[src/rtl/usb_crc_append.sv]
// Serial CRC generator for the USB transmit bit path: zero-latency pass-through, complemented remainder appended MSB-first.
// Optional receive-side residue check is compiled in when USB_CRC_CHECK_EN is defined (adds check / crc_err ports).
module usb_crc_append #(
    parameter int              MAXW  = 16,
    parameter int              W0    = 5,
    parameter logic [MAXW-1:0] POLY0 = 16'h0005,
    parameter int              W1    = 16,
    parameter logic [MAXW-1:0] POLY1 = 16'h8005
`ifdef USB_CRC_CHECK_EN
    ,
    parameter logic [MAXW-1:0] RES0  = 16'h000C,
    parameter logic [MAXW-1:0] RES1  = 16'h800D
`endif
) (
    input  logic clk,
    input  logic rst_L,
    input  logic in_bit,
    input  logic in_valid,
    input  logic skip,
    input  logic sel,
    input  logic pause_out,
`ifdef USB_CRC_CHECK_EN
    input  logic check,
    output logic crc_err,
`endif
    output logic pause_in,
    output logic out_bit,
    output logic out_valid,
    output logic busy
);

    localparam int IW = $clog2(MAXW + 1);
    localparam logic [MAXW-1:0] MASK0 = MAXW'((64'd1 << W0) - 64'd1);
    localparam logic [MAXW-1:0] MASK1 = MAXW'((64'd1 << W1) - 64'd1);
    localparam logic [IW-1:0]   LAST0 = IW'(W0 - 1);
    localparam logic [IW-1:0]   LAST1 = IW'(W1 - 1);

    typedef enum logic [1:0] {IDLE, CALC, APPEND} state_t;

    state_t          state_reg, state_next;
    logic [MAXW-1:0] crc_reg, crc_next;
    logic [IW-1:0]   idx_reg, idx_next;
    logic            mode_reg, mode_next;
    logic            chk_mode;

    logic            mode_eff;
    logic            advance;
    logic            fb;
    logic            crc_msb;
    logic            crc_app;
    logic [MAXW-1:0] poly;
    logic [MAXW-1:0] mask;
    logic [IW-1:0]   last;
    logic [MAXW-1:0] crc_shift;

`ifdef USB_CRC_CHECK_EN
    logic            check_reg, check_next;
    logic            res_ok;
    assign chk_mode = check_reg;
    assign res_ok   = (crc_reg & mask) == ((mode_reg ? RES1 : RES0) & mask);
`else
    assign chk_mode = 1'b0;
`endif

    // In IDLE the packet's first bit is shifted with the mode it is about to latch.
    assign mode_eff  = (state_reg == IDLE) ? sel : mode_reg;
    assign poly      = mode_eff ? POLY1 : POLY0;
    assign mask      = mode_eff ? MASK1 : MASK0;
    assign last      = mode_eff ? LAST1 : LAST0;
    assign advance   = ~pause_out;

    assign crc_msb   = |((crc_reg >> last) & MAXW'(1));
    assign crc_app   = |((crc_reg >> (last - idx_reg)) & MAXW'(1));
    assign fb        = in_bit ^ crc_msb;
    assign crc_shift = ((crc_reg << 1) ^ (fb ? poly : '0)) & mask;

    always_ff @(posedge clk or negedge rst_L) begin
        if (!rst_L) begin
            state_reg <= IDLE;
            crc_reg   <= '1;
            idx_reg   <= '0;
            mode_reg  <= 1'b0;
`ifdef USB_CRC_CHECK_EN
            check_reg <= 1'b0;
`endif
        end else begin
            state_reg <= state_next;
            crc_reg   <= crc_next;
            idx_reg   <= idx_next;
            mode_reg  <= mode_next;
`ifdef USB_CRC_CHECK_EN
            check_reg <= check_next;
`endif
        end
    end

    always_comb begin
        state_next = state_reg;
        crc_next   = crc_reg;
        idx_next   = idx_reg;
        mode_next  = mode_reg;
`ifdef USB_CRC_CHECK_EN
        check_next = check_reg;
`endif
        case (state_reg)
            IDLE: begin
                if (in_valid && advance) begin
                    mode_next = sel;
`ifdef USB_CRC_CHECK_EN
                    check_next = check;
`endif
                    if (!skip) crc_next = crc_shift;
                    state_next = CALC;
                end
            end
            CALC: begin
                if (advance) begin
                    if (in_valid) begin
                        if (!skip) crc_next = crc_shift;
                    end else if (chk_mode || last == '0) begin
                        crc_next   = '1;
                        state_next = IDLE;
                    end else begin
                        idx_next   = IW'(1);
                        state_next = APPEND;
                    end
                end
            end
            APPEND: begin
                if (advance) begin
                    if (idx_reg == last) begin
                        crc_next   = '1;
                        idx_next   = '0;
                        state_next = IDLE;
                    end else begin
                        idx_next = idx_reg + IW'(1);
                    end
                end
            end
            default: begin
                state_next = IDLE;
                crc_next   = '1;
                idx_next   = '0;
            end
        endcase
    end

    always_comb begin
        out_bit   = in_bit;
        out_valid = in_valid;
        pause_in  = pause_out;
        busy      = (state_reg != IDLE);
`ifdef USB_CRC_CHECK_EN
        crc_err   = 1'b0;
`endif
        case (state_reg)
            CALC: begin
                // First payload-free cycle: the MSB of the remainder goes out before any state moves.
                if (!in_valid && !chk_mode) begin
                    out_bit   = ~crc_msb;
                    out_valid = 1'b1;
                    pause_in  = 1'b1;
                end
`ifdef USB_CRC_CHECK_EN
                if (!in_valid && chk_mode) crc_err = ~res_ok;
`endif
            end
            APPEND: begin
                out_bit   = ~crc_app;
                out_valid = 1'b1;
                pause_in  = 1'b1;
            end
            default: ;
        endcase
    end

endmodule

[config.mk]
export PLATFORM = asap7
export DESIGN_NAME = usb_crc_append
export DESIGN_NICKNAME = d
export VERILOG_FILES = /design/src/rtl/usb_crc_append.sv
export SDC_FILE = /design/constraint.sdc
export NUM_CORES = 1
export LEC_CHECK = 0
export ABC_AREA = 0
export BUFFER_PORTS_ARGS = -buffer_cell BUFx2_ASAP7_75t_R
export CAP_MARGIN = 20
export CORE_ASPECT_RATIO = 0.6
export CORE_MARGIN = 1.2
export CORE_UTILIZATION = 55
export CORNER = BC
export CTS_CLUSTER_SIZE = 8
export DETAILED_ROUTE_END_ITERATION = 12
export GPL_TIMING_DRIVEN = 1
export PLACE_DENSITY = 0.85
export SLEW_MARGIN = 20
export SYNTH_ARGS = -nofsm -noshare
export SYNTH_HDL_FRONTEND = slang
export SYNTH_SLANG_ARGS = --single-unit
[constraint.sdc]
# times in ps, capacitances in fF
create_clock -name clk -period 370 [get_ports clk]
set_clock_uncertainty 5 [all_clocks]
set_input_delay 74 -clock clk [delete_from_list [all_inputs] [get_ports clk]]
set_output_delay 74 -clock clk [all_outputs]
set_load 3 [all_outputs]
==> results of run 1 <==
power breakdown:
group	switching, W	internal [W]	total (W)	leakage, nW
Sequential	0.0000636	0.000156	0.000220	2.87
Clock	0.0000295	0.0000112	0.0000407	0.130
Combinational	0.000201	0.000230	0.000432	13.7
per-stage QoR:
step / power (W) / hold WS (ps) / worst slack, ps / cell area [sq um]
floorplan: 0.000596 / 34.7 / 68.5 / 27.4
global placement: 0.000636 / 37.0 / 32.1 / 28.6
detailed placement: 0.000639 / 37.2 / 31.0 / 28.6
CTS: 0.000690 / 37.9 / 11.0 / 29.3
global route: 0.000718 / 40.3 / 1.23 / 29.3
finish: 0.000692 / 37.9 / 9.13 / 29.3
how the worst max path moves through the flow:
stage | slack, ps | depth (start not counted) | to | start
detailed placement | 31 | 9 | out_bit | sel
floorplan | 69 | 7 | out_bit | sel
CTS | 11 | 9 | out_bit | state_reg[1]
global route | 1 | 9 | out_bit | state_reg[1]
finish | 9 | 9 | out_bit | state_reg[1]
global placement | 32 | 9 | out_bit | sel
cells in the final DEF, fill, tap and decap left out, types with 2 or more instances in the layout:
cell         count
AOI22x1          5
OA211x2          3
XOR2x2           4
OR4x1            4
XNOR2x2          8
OR3x1           11
BUFx2           13
AND2x2           9
OR2x2            2
AO32x1           3
DFFASRHQNx1     24
NAND2x1          6
AO21x2           2
AO21x1          16
AOI21x1         13
AND3x1          13
OAI21x1          4
OAI22x1          3
NOR2x1           3
OA21x2          20
INVx1           11
BUFx3           11
TIEHIx1         24
area by class of cell:
type,instances,area share [%]
clock buffer,3,0.746
sequential,24,31.0
tie,24,3.58
tap,38,3.78
timing repair buffer,22,6.27
multi-input combinational,140,52.9
inverter,11,1.64
logic make-up (layout without fill, tap and decap cells):
group,count (synthesis),count (layout),synth area share (%)
buffers and inverters,22,36,6.57
XOR/XNOR,12,12,7.29
AND/OR/NAND/NOR,54,54,19.4
other,1,24,0.166
AO/OA/AOI/OAI,74,74,32.0
flip-flops,24,24,34.5
worst reg2reg max path, stage delays in order, from the launching register on:
cell	delay [ps]
DFFASRHQNx1	57
BUFx3	22
NAND3x2	14
NAND2x1	11
BUFx3	18
AND2x2	16
OR4x1	32
AO21x1	20
OA21x2	32
AOI21x1	19
metal layers:
| metal | global-route usage (%) | up-vias |
|---|---|---|
| M6 | 0 | 0 |
| M5 | 0.593 | 0 |
| M1 | - | 724 |
| M4 | 2.88 | 4 |
| M7 | 0 | - |
| M2 | 19.5 | 1073 |
| M3 | 12.4 | 145 |
==> results.sh, run 1 <==
export IMPL_grt_pass1_wl_um=828
export IMPL_die_width_um=11.3
export IMPL_synth_seq_area_share_pct=34.5
export IMPL_hp_start="crc_reg[6]"
export IMPL_postCtsSetupRepairBufs=5
export IMPL_drt_wirelength_per_cell_um=1.87
export IMPL_nNetsFinal=233
export IMPL_ctsHtreeMaxLevel=1
export IMPL_max_slew_margin_rel_pct=69.2
export IMPL_synthArstFlopShare_pct=100
export IMPL_first_pass_iters=3
export IMPL_leakagePower_nw=16.7
export IMPL_worstRegToRegCells=9
export IMPL_drv_cap=0
export IMPL_vias_per_cell=7.43
export IMPL_min_to="crc_reg[6]"
export IMPL_dp_hpwl_um=370
export IMPL_cp_arrival_ps=282
export IMPL_post_route_util_pct=64.5
export IMPL_die_area_sq_um=88.1
export IMPL_pwr_density_cell_nw_per_um2=23600
export IMPL_syn_area_per_cell_sq_um=0.141
export IMPL_status="finished clean"
export IMPL_detail_route_iter0_violations=75
export IMPL_crit_required_ps=291
export IMPL_ys_warn_count=1
export IMPL_wl_m4_um=69
export IMPL_io_pins=11
export IMPL_critPathLaunchType="flip-flop"
export IMPL_final_seq_area_sq_um=9.10
export IMPL_slew_viol_final=0
export IMPL_period_minus_slack_ps=361
export IMPL_start_util_pct=58.1
export IMPL_largest_reg_flops=16
export IMPL_reg2reg_to="crc_reg[8]"
export IMPL_fillCellCount=240
export IMPL_multi_input_area_sq_um=15.5
export IMPL_drt_wl_total_um=491
export IMPL_rows=19
export IMPL_min_period_over_period_pct=97.5
export IMPL_syn_cell_area_sq_um=26.4
export IMPL_layout_drive_gt1_share_pct=36.2
export IMPL_die_h_um=7.77
export IMPL_grt_overflow=0
export IMPL_drc=0
export IMPL_synth_largest_area_cell="DFFASRHQNx1"
export IMPL_path_buf_inv=2
export IMPL_synthCells=187
export IMPL_cts_clk_slew_worst_paths_ps=30
export IMPL_m3_length_um=214
export IMPL_hp_class="flip-flop to flip-flop"
export IMPL_io_buffers=10
export IMPL_rsz0062_at_grt="false"
export IMPL_hold_path_depth=1
export IMPL_hold_violations=0
export IMPL_cpMostUsedCell="OA211x2"
export IMPL_clock_tree_buffer_depth=2
export IMPL_clk_latency_ps=36
export IMPL_wl_m2_um=205
export IMPL_cts_buffers=3
export IMPL_synthTopCellsByArea="DFFASRHQNx1 (34%), OA21x2 (7.7%), AOI21x1 (5.7%)"
export IMPL_max_freq_mhz=2770
export IMPL_postRouteAntennaNets=0
export IMPL_r2r_start="state_reg[1]"
export IMPL_cts_sinks=24
export IMPL_yosysUniqueCellTypes=36
export IMPL_finalSetupViolCount=0
export IMPL_ir_drop_uv=6770
export IMPL_areaGrowthSynthToFinish_pct=11.0
export IMPL_gp_congestion=0.574
export IMPL_setup_tns_ps=0
export IMPL_path_cells="BUFx3, NAND3x2, AND2x2, OR3x1, OA211x2, AO32x1, OA211x2, OA21x2, BUFx2"
export IMPL_cts_root_buffer="BUFx2"
export IMPL_grt_usage_pct=7.23
export IMPL_ys_flop_type="DFFASRHQNx1"
export IMPL_cp_top_family="compound AO/OA/AOI/OAI gates"
export IMPL_core_region_area_sq_um=45.4
export IMPL_tightest_slew_ps=98.6
export IMPL_ctsResizeCount=0
export IMPL_criticalPathCategory="flip-flop to output pin"
export IMPL_topRoutingLayerUsed="M5"
export IMPL_cts_tree="built"
export IMPL_n_antenna_cell=0
export IMPL_max_stage_delay_ps=56
export IMPL_critPathCaptureType="output pin"
export IMPL_ys_seq_elements=24
export IMPL_finalNonFillerCells=262
export IMPL_crit_path_max_fanout=12
export IMPL_grt_max_degree=25
export IMPL_synth_common_cells="DFFASRHQNx1 (24), OA21x2 (20), AO21x1 (16)"
export IMPL_yosysMostFrequentCell="DFFASRHQNx1"
export IMPL_place_inst=254
export IMPL_cpMaxStageDelayCell="DFFASRHQNx1"
export IMPL_synth_top_area_share_pct=34.5
export IMPL_cts_hold_buf=0
export IMPL_grt_pass1_vias=1740
export IMPL_num_vias=1946
export IMPL_rrSetupSlack_ps=111
No activity file was read; power rests on OpenSTA's default activity.
==> inputs of run 2 (changes only) <==
--- a/config.mk
+++ b/config.mk
@@ -15,7 +15,7 @@
 export CTS_CLUSTER_SIZE = 8
 export DETAILED_ROUTE_END_ITERATION = 12
 export GPL_TIMING_DRIVEN = 1
-export PLACE_DENSITY = 0.85
+export PLACE_DENSITY = 0.75
 export SLEW_MARGIN = 20
 export SYNTH_ARGS = -nofsm -noshare
 export SYNTH_HDL_FRONTEND = slang
==> constraint.sdc (replaced) <==
# times in ps, capacitances in fF
create_clock -name clk -period 370 [get_ports clk]
set_clock_uncertainty 5 [all_clocks]
set_input_delay 74 -clock clk [delete_from_list [all_inputs] [get_ports clk]]
set_output_delay 74 -clock clk [all_outputs]
set_load 0.5 [all_outputs]
==> run 2 against run 1 <==
Sequential power up 2%. First-iteration DRC count down 23%. Die area unchanged. Final cell count down 0.38%. Sequential share of layout area unchanged. Combinational power down 4%. Core utilization unchanged. Critical endpoint unchanged.
==> results.sh, run 2 (synthesized netlist as in run 1, its figures left out) <==
export IMPL_tightest_slew_ps=96.9
export IMPL_drt_wirelength_per_cell_um=1.90
export IMPL_areaGrowthSynthToFinish_pct=11.0
export IMPL_p_seq_share_pct=32.4
export IMPL_dp_hpwl_um=380
export IMPL_max_slew_margin_rel_pct=69.7
export IMPL_die_area_sq_um=88.1
export IMPL_first_pass_iters=3
export IMPL_multi_input_area_sq_um=15.5
export IMPL_detail_route_iter0_violations=58
export IMPL_cts_hold_buf=0
export IMPL_p_switching_w=0.000289
export IMPL_ctsHtreeMaxLevel=1
export IMPL_period_minus_slack_ps=358
export IMPL_grt_pass1_wl_um=850
export IMPL_fillCellCount=222
export IMPL_crit_required_ps=291
export IMPL_min_period_over_period_pct=96.9
export IMPL_die_width_um=11.3
export IMPL_cts_root_buffer="BUFx2"
export IMPL_critPathCaptureType="output pin"
export IMPL_cts_buffers=3
export IMPL_drt_wl_total_um=496
export IMPL_max_freq_mhz=2790
export IMPL_cp_arrival_ps=279
export IMPL_start_util_pct=58.1
export IMPL_critPathLaunchType="flip-flop"
export IMPL_io_pins=11
export IMPL_largest_reg_flops=16
export IMPL_drv_cap=0
export IMPL_cts_sinks=24
export IMPL_place_inst=253
export IMPL_hold_violations=0
export IMPL_rows=19
export IMPL_grt_overflow=0
export IMPL_ir_drop_uv=6260
export IMPL_criticalPathCategory="flip-flop to output pin"
export IMPL_drc=0
export IMPL_n_antenna_cell=0
export IMPL_cts_clk_slew_worst_paths_ps=31
export IMPL_final_seq_area_sq_um=9.10
export IMPL_clock_tree_buffer_depth=2
export IMPL_die_h_um=7.77
export IMPL_setup_tns_ps=0
export IMPL_swShare_pct=41.6
export IMPL_status="finished clean"
export IMPL_num_vias=1885
export IMPL_grt_max_degree=25
export IMPL_core_region_area_sq_um=45.4
export IMPL_gp_congestion=0.557
export IMPL_finalSetupViolCount=0
export IMPL_leakagePower_nw=16.7
export IMPL_clk_latency_ps=37
export IMPL_p_int_w=0.000406
export IMPL_stdcell_area_sq_um=29.3
export IMPL_rsz0062_at_grt="false"
export IMPL_vias_per_cell=7.22
export IMPL_crit_path_max_fanout=6
export IMPL_cts_tree="built"
export IMPL_layout_drive_gt1_share_pct=35.9
export IMPL_combPwrFrac_pct=59.8
export IMPL_final_cell_mix="DFFASRHQNx1 (24), TIEHIx1 (24), OA21x2 (20)"
export IMPL_hp_class="flip-flop to flip-flop"
export IMPL_grt_usage_pct=7.45
export IMPL_slew_viol_final=0
export IMPL_rrSetupSlack_ps=109
export IMPL_postRouteAntennaNets=0
export IMPL_pwr_density_cell_nw_per_um2=23700
export IMPL_power_frac_clock_pct=7.8
export IMPL_placement_cell_area_sq_um=28.5
export IMPL_io_buffers=10
export IMPL_nNetsFinal=231
export IMPL_grt_pass1_vias=1779
export IMPL_finalNonFillerCells=261
## run 2: area by class of cell
cell class / count / share of cell area (%)
multi-input cells: 140 / 52.9
well taps: 38 / 3.78
repair buffers: 20 / 5.67
clock buffers: 4 / 1.34
inverters: 11 / 1.64
flip-flops and latches: 24 / 31.0
tie cells: 24 / 3.58
## run 2: metal layers
metal / wire, um / GRT usage (%) / share of wire (%)
M2: 207 / 19.3 / 42
M3: 230 / 14.0 / 46
M4: 51 / 2.14 / 10
M5: 6 / 0.889 / 1.2
M6: 0 / 0 / 0
M7: 0 / 0 / 0
## run 2: metrics by stage
step	power, W	util (%)	hold slack [ps]	setup WS [ps]
finish	0.000695	64.5	39.1	11.5
global route	0.000721	64.5	40.2	4.49
CTS	0.000689	64.1	38.3	2.82
detailed placement	0.000630	62.7	37.3	34.6
global placement	0.000626	62.7	37.1	36.5
floorplan	0.000588	-	34.7	72.8
## run 2: worst paths after layout
path | startpoint | to | cells past startpoint
worst max-delay path | state_reg[1] | out_bit | 9
worst min-delay path | crc_reg[6] | crc_reg[6] | 1
worst max register to register | state_reg[1] | crc_reg[7] | 9
worst min register to register | crc_reg[6] | crc_reg[6] | 1
max in group asynchronous | rst_L | crc_reg[7] | 1
min in group asynchronous | rst_L | idx_reg[2] | 1
## run 2: power groups by stage
stage	registers (W)	logic, W	clock network (W)
after floorplan	0.000205	0.000383	0
after global placement	0.000231	0.000395	0
after detailed placement	0.000231	0.000399	0
after CTS	0.000225	0.000410	0.0000543
after global routing	0.000229	0.000434	0.0000570
final	0.000225	0.000416	0.0000540
## run 2: worst max-delay path, stage by stage, from the launching register on
cell	delay (ps)
DFFASRHQNx1	55
BUFx6f	20
AND3x2	16
OR3x4	39
AND3x1	17
AO21x1	16
AO32x1	21
OA211x2	27
OA21x2	17
BUFx2	13
## run 2: what timing repair did
action | in CTS | in global routing
setup buffers | 2 | 2
gates resized for setup | 0 | 0
endpoints found under the setup margin | 1 | 1
==> inputs of run 3 (changes only) <==
--- a/config.mk
+++ b/config.mk
@@ -10,12 +10,11 @@
 export CAP_MARGIN = 20
 export CORE_ASPECT_RATIO = 0.6
 export CORE_MARGIN = 1.2
-export CORE_UTILIZATION = 55
+export CORE_UTILIZATION = 35
 export CORNER = BC
 export CTS_CLUSTER_SIZE = 8
 export DETAILED_ROUTE_END_ITERATION = 12
 export GPL_TIMING_DRIVEN = 1
-export PLACE_DENSITY = 0.75
 export SLEW_MARGIN = 20
 export SYNTH_ARGS = -nofsm -noshare
 export SYNTH_HDL_FRONTEND = slang
==> run 3 against run 2 <==
Largest power group unchanged. Design area grew 1.3%. Routed wire length up 6.5%. Critical endpoint unchanged. Register-to-register slack improved by 4 ps. Total power increased by 0.23%. Via count rose by 3.4%. Maximum frequency grew 0.39%.
==> results.sh, run 3 (synthesized netlist as in run 1, its figures left out) <==
export IMPL_first_pass_iters=2
export IMPL_setup_tns_ps=0
export IMPL_io_pins=11
export IMPL_grt_max_degree=25
export IMPL_postRouteAntennaNets=0
export IMPL_cts_hold_buf=0
export IMPL_grt_overflow=0
export IMPL_critPathCaptureType="output pin"
export IMPL_hp_class="flip-flop to flip-flop"
export IMPL_rows=24
export IMPL_dp_hpwl_um=391
export IMPL_tightest_slew_ps=99.0
export IMPL_p_int_w=0.000407
export IMPL_largest_reg_flops=16
export IMPL_io_buffers=10
export IMPL_timing_hold_ws_ps=37.8
export IMPL_criticalPathCategory="flip-flop to output pin"
export IMPL_endpoint="out_bit"
export IMPL_gp_congestion=0.571
export IMPL_path_buf_inv=2
export IMPL_placement_cell_area_sq_um=28.8
export IMPL_reg2reg_to="crc_reg[9]"
export IMPL_critPathLaunchType="flip-flop"
export IMPL_cts_sinks=24
export IMPL_ctsResizeCount=0
export IMPL_areaGrowthSynthToFinish_pct=12.5
export IMPL_status="finished clean"
export IMPL_place_inst=263
export IMPL_slew_viol_final=0
export IMPL_max_slew_margin_rel_pct=69.1
export IMPL_cpMaxStageDelayCell="DFFASRHQNx1"
export IMPL_ir_drop_uv=9150
export IMPL_p_seq_share_pct=30.9
export IMPL_cp_num_cells=9
export IMPL_core_region_area_sq_um=72.1
export IMPL_nNetsFinal=233
export IMPL_rrSetupSlack_ps=113
export IMPL_drt_wl_total_um=528
export IMPL_max_freq_mhz=2800
export IMPL_cp_arrival_ps=278
export IMPL_cp_startpoint="state_reg[0]"
export IMPL_pwr_density_cell_nw_per_um2=23500
export IMPL_die_area_sq_um=124
export IMPL_r2r_start="state_reg[0]"
export IMPL_clk_latency_ps=41
export IMPL_grt_pass1_vias=1644
export IMPL_grt_usage_pct=5.25
export IMPL_rsz0062_at_grt="false"
export IMPL_combPwrFrac_pct=61.7
export IMPL_crit_path_max_fanout=6
export IMPL_finalSetupViolCount=0
export IMPL_num_vias=1950
export IMPL_max_stage_delay_ps=52
export IMPL_cts_buffers=3
export IMPL_cts_tree="built"
export IMPL_drc=0
export IMPL_drv_cap=0
export IMPL_stdcell_area_sq_um=29.7
export IMPL_final_cell_mix="DFFASRHQNx1 (24), TIEHIx1 (24), OA21x2 (20)"
export IMPL_power_w=0.000696
export IMPL_power_frac_clock_pct=7.3
export IMPL_path_cells="BUFx3, AND3x2, OR3x4, AND3x1, AO21x1, AO32x1, OA211x2, OA21x2, BUFx2"
export IMPL_ctsHtreeMaxLevel=1
export IMPL_vias_per_cell=7.17
export IMPL_crit_required_ps=291
export IMPL_cts_clk_slew_worst_paths_ps=19
export IMPL_final_seq_area_sq_um=9.10
export IMPL_start_util_pct=36.6
export IMPL_period_minus_slack_ps=357
export IMPL_die_width_um=13.6
export IMPL_swShare_pct=41.5
export IMPL_detail_route_iter0_violations=74
export IMPL_grt_pass1_wl_um=846
export IMPL_cp_top_family="compound AO/OA/AOI/OAI gates"
export IMPL_layout_drive_gt1_share_pct=36.2
export IMPL_p_switching_w=0.000289
export IMPL_fillCellCount=363
export IMPL_worstRegToRegCells=8
export IMPL_multi_input_area_sq_um=15.5
export IMPL_die_h_um=9.13
export IMPL_leakagePower_nw=16.7
export IMPL_finalNonFillerCells=272
export IMPL_hold_violations=0
export IMPL_n_antenna_cell=0
export IMPL_cts_root_buffer="BUFx4"
export IMPL_clock_tree_buffer_depth=2
export IMPL_min_period_over_period_pct=96.5
export IMPL_drt_wirelength_per_cell_um=1.94
==> run 3: cell count changes in the layout (fill, tap and decap cells not counted), sizes merged <==
cell | previous run | this run
BUF | 24 | 25
==> run 3: worst min-delay path by stage <==
stage	start	end	depth (start not counted)
6_report	crc_reg[6]	crc_reg[6]	1
5_1_grt	crc_reg[7]	crc_reg[7]	1
4_1_cts	crc_reg[6]	crc_reg[6]	1
3_5_place_dp	crc_reg[7]	crc_reg[7]	1
3_3_place_gp	crc_reg[6]	crc_reg[6]	1
2_1_floorplan	crc_reg[12]	crc_reg[12]	1
==> run 3: final cells by class <==
cell class,count,area share [%]
clock buffer,3,1.03
inverter,11,1.62
multi-input combinational,140,52.3
sequential,24,30.6
tap,48,4.72
tie,24,3.54
timing repair buffer,22,6.19
==> run 3: metal layers <==
metal / share of wire (%) / routed length, um / up-vias / global-route usage (%)
M1: - / - / 724 / -
M2: 52 / 274 / 1128 / 16.1
M3: 39 / 208 / 92 / 7.46
M4: 8.1 / 43 / 6 / 2.24
M5: 0.38 / 2 / 0 / 0.197
M6: 0 / 0 / 0 / 0
M7: 0 / 0 / - / 0
==> run 3: repair_timing <==
action,4_1_cts,5_1_grt
cloned,0,0
setup endpoints to repair,1,1
setup buffers,1,5
==> run 3: power by group through the flow <==
stage               logic (W)  registers (W)  clock network, W
floorplan            0.000383       0.000205                 0
global placement     0.000401       0.000231                 0
detailed placement   0.000400       0.000230                 0
CTS                  0.000409       0.000224         0.0000513
global route         0.000450       0.000220         0.0000547
finish               0.000430       0.000215         0.0000510
==> run 3: per-stage QoR <==
| stage | util, % | setup WS [ps] |
|---|---|---|
| 2_1_floorplan | - | 72.8 |
| 3_3_place_gp | 39.9 | 35.3 |
| 3_5_place_dp | 39.9 | 35.2 |
| 4_1_cts | 40.6 | 3.83 |
| 5_1_grt | 41.2 | 6.24 |
| 6_report | 41.2 | 12.9 |
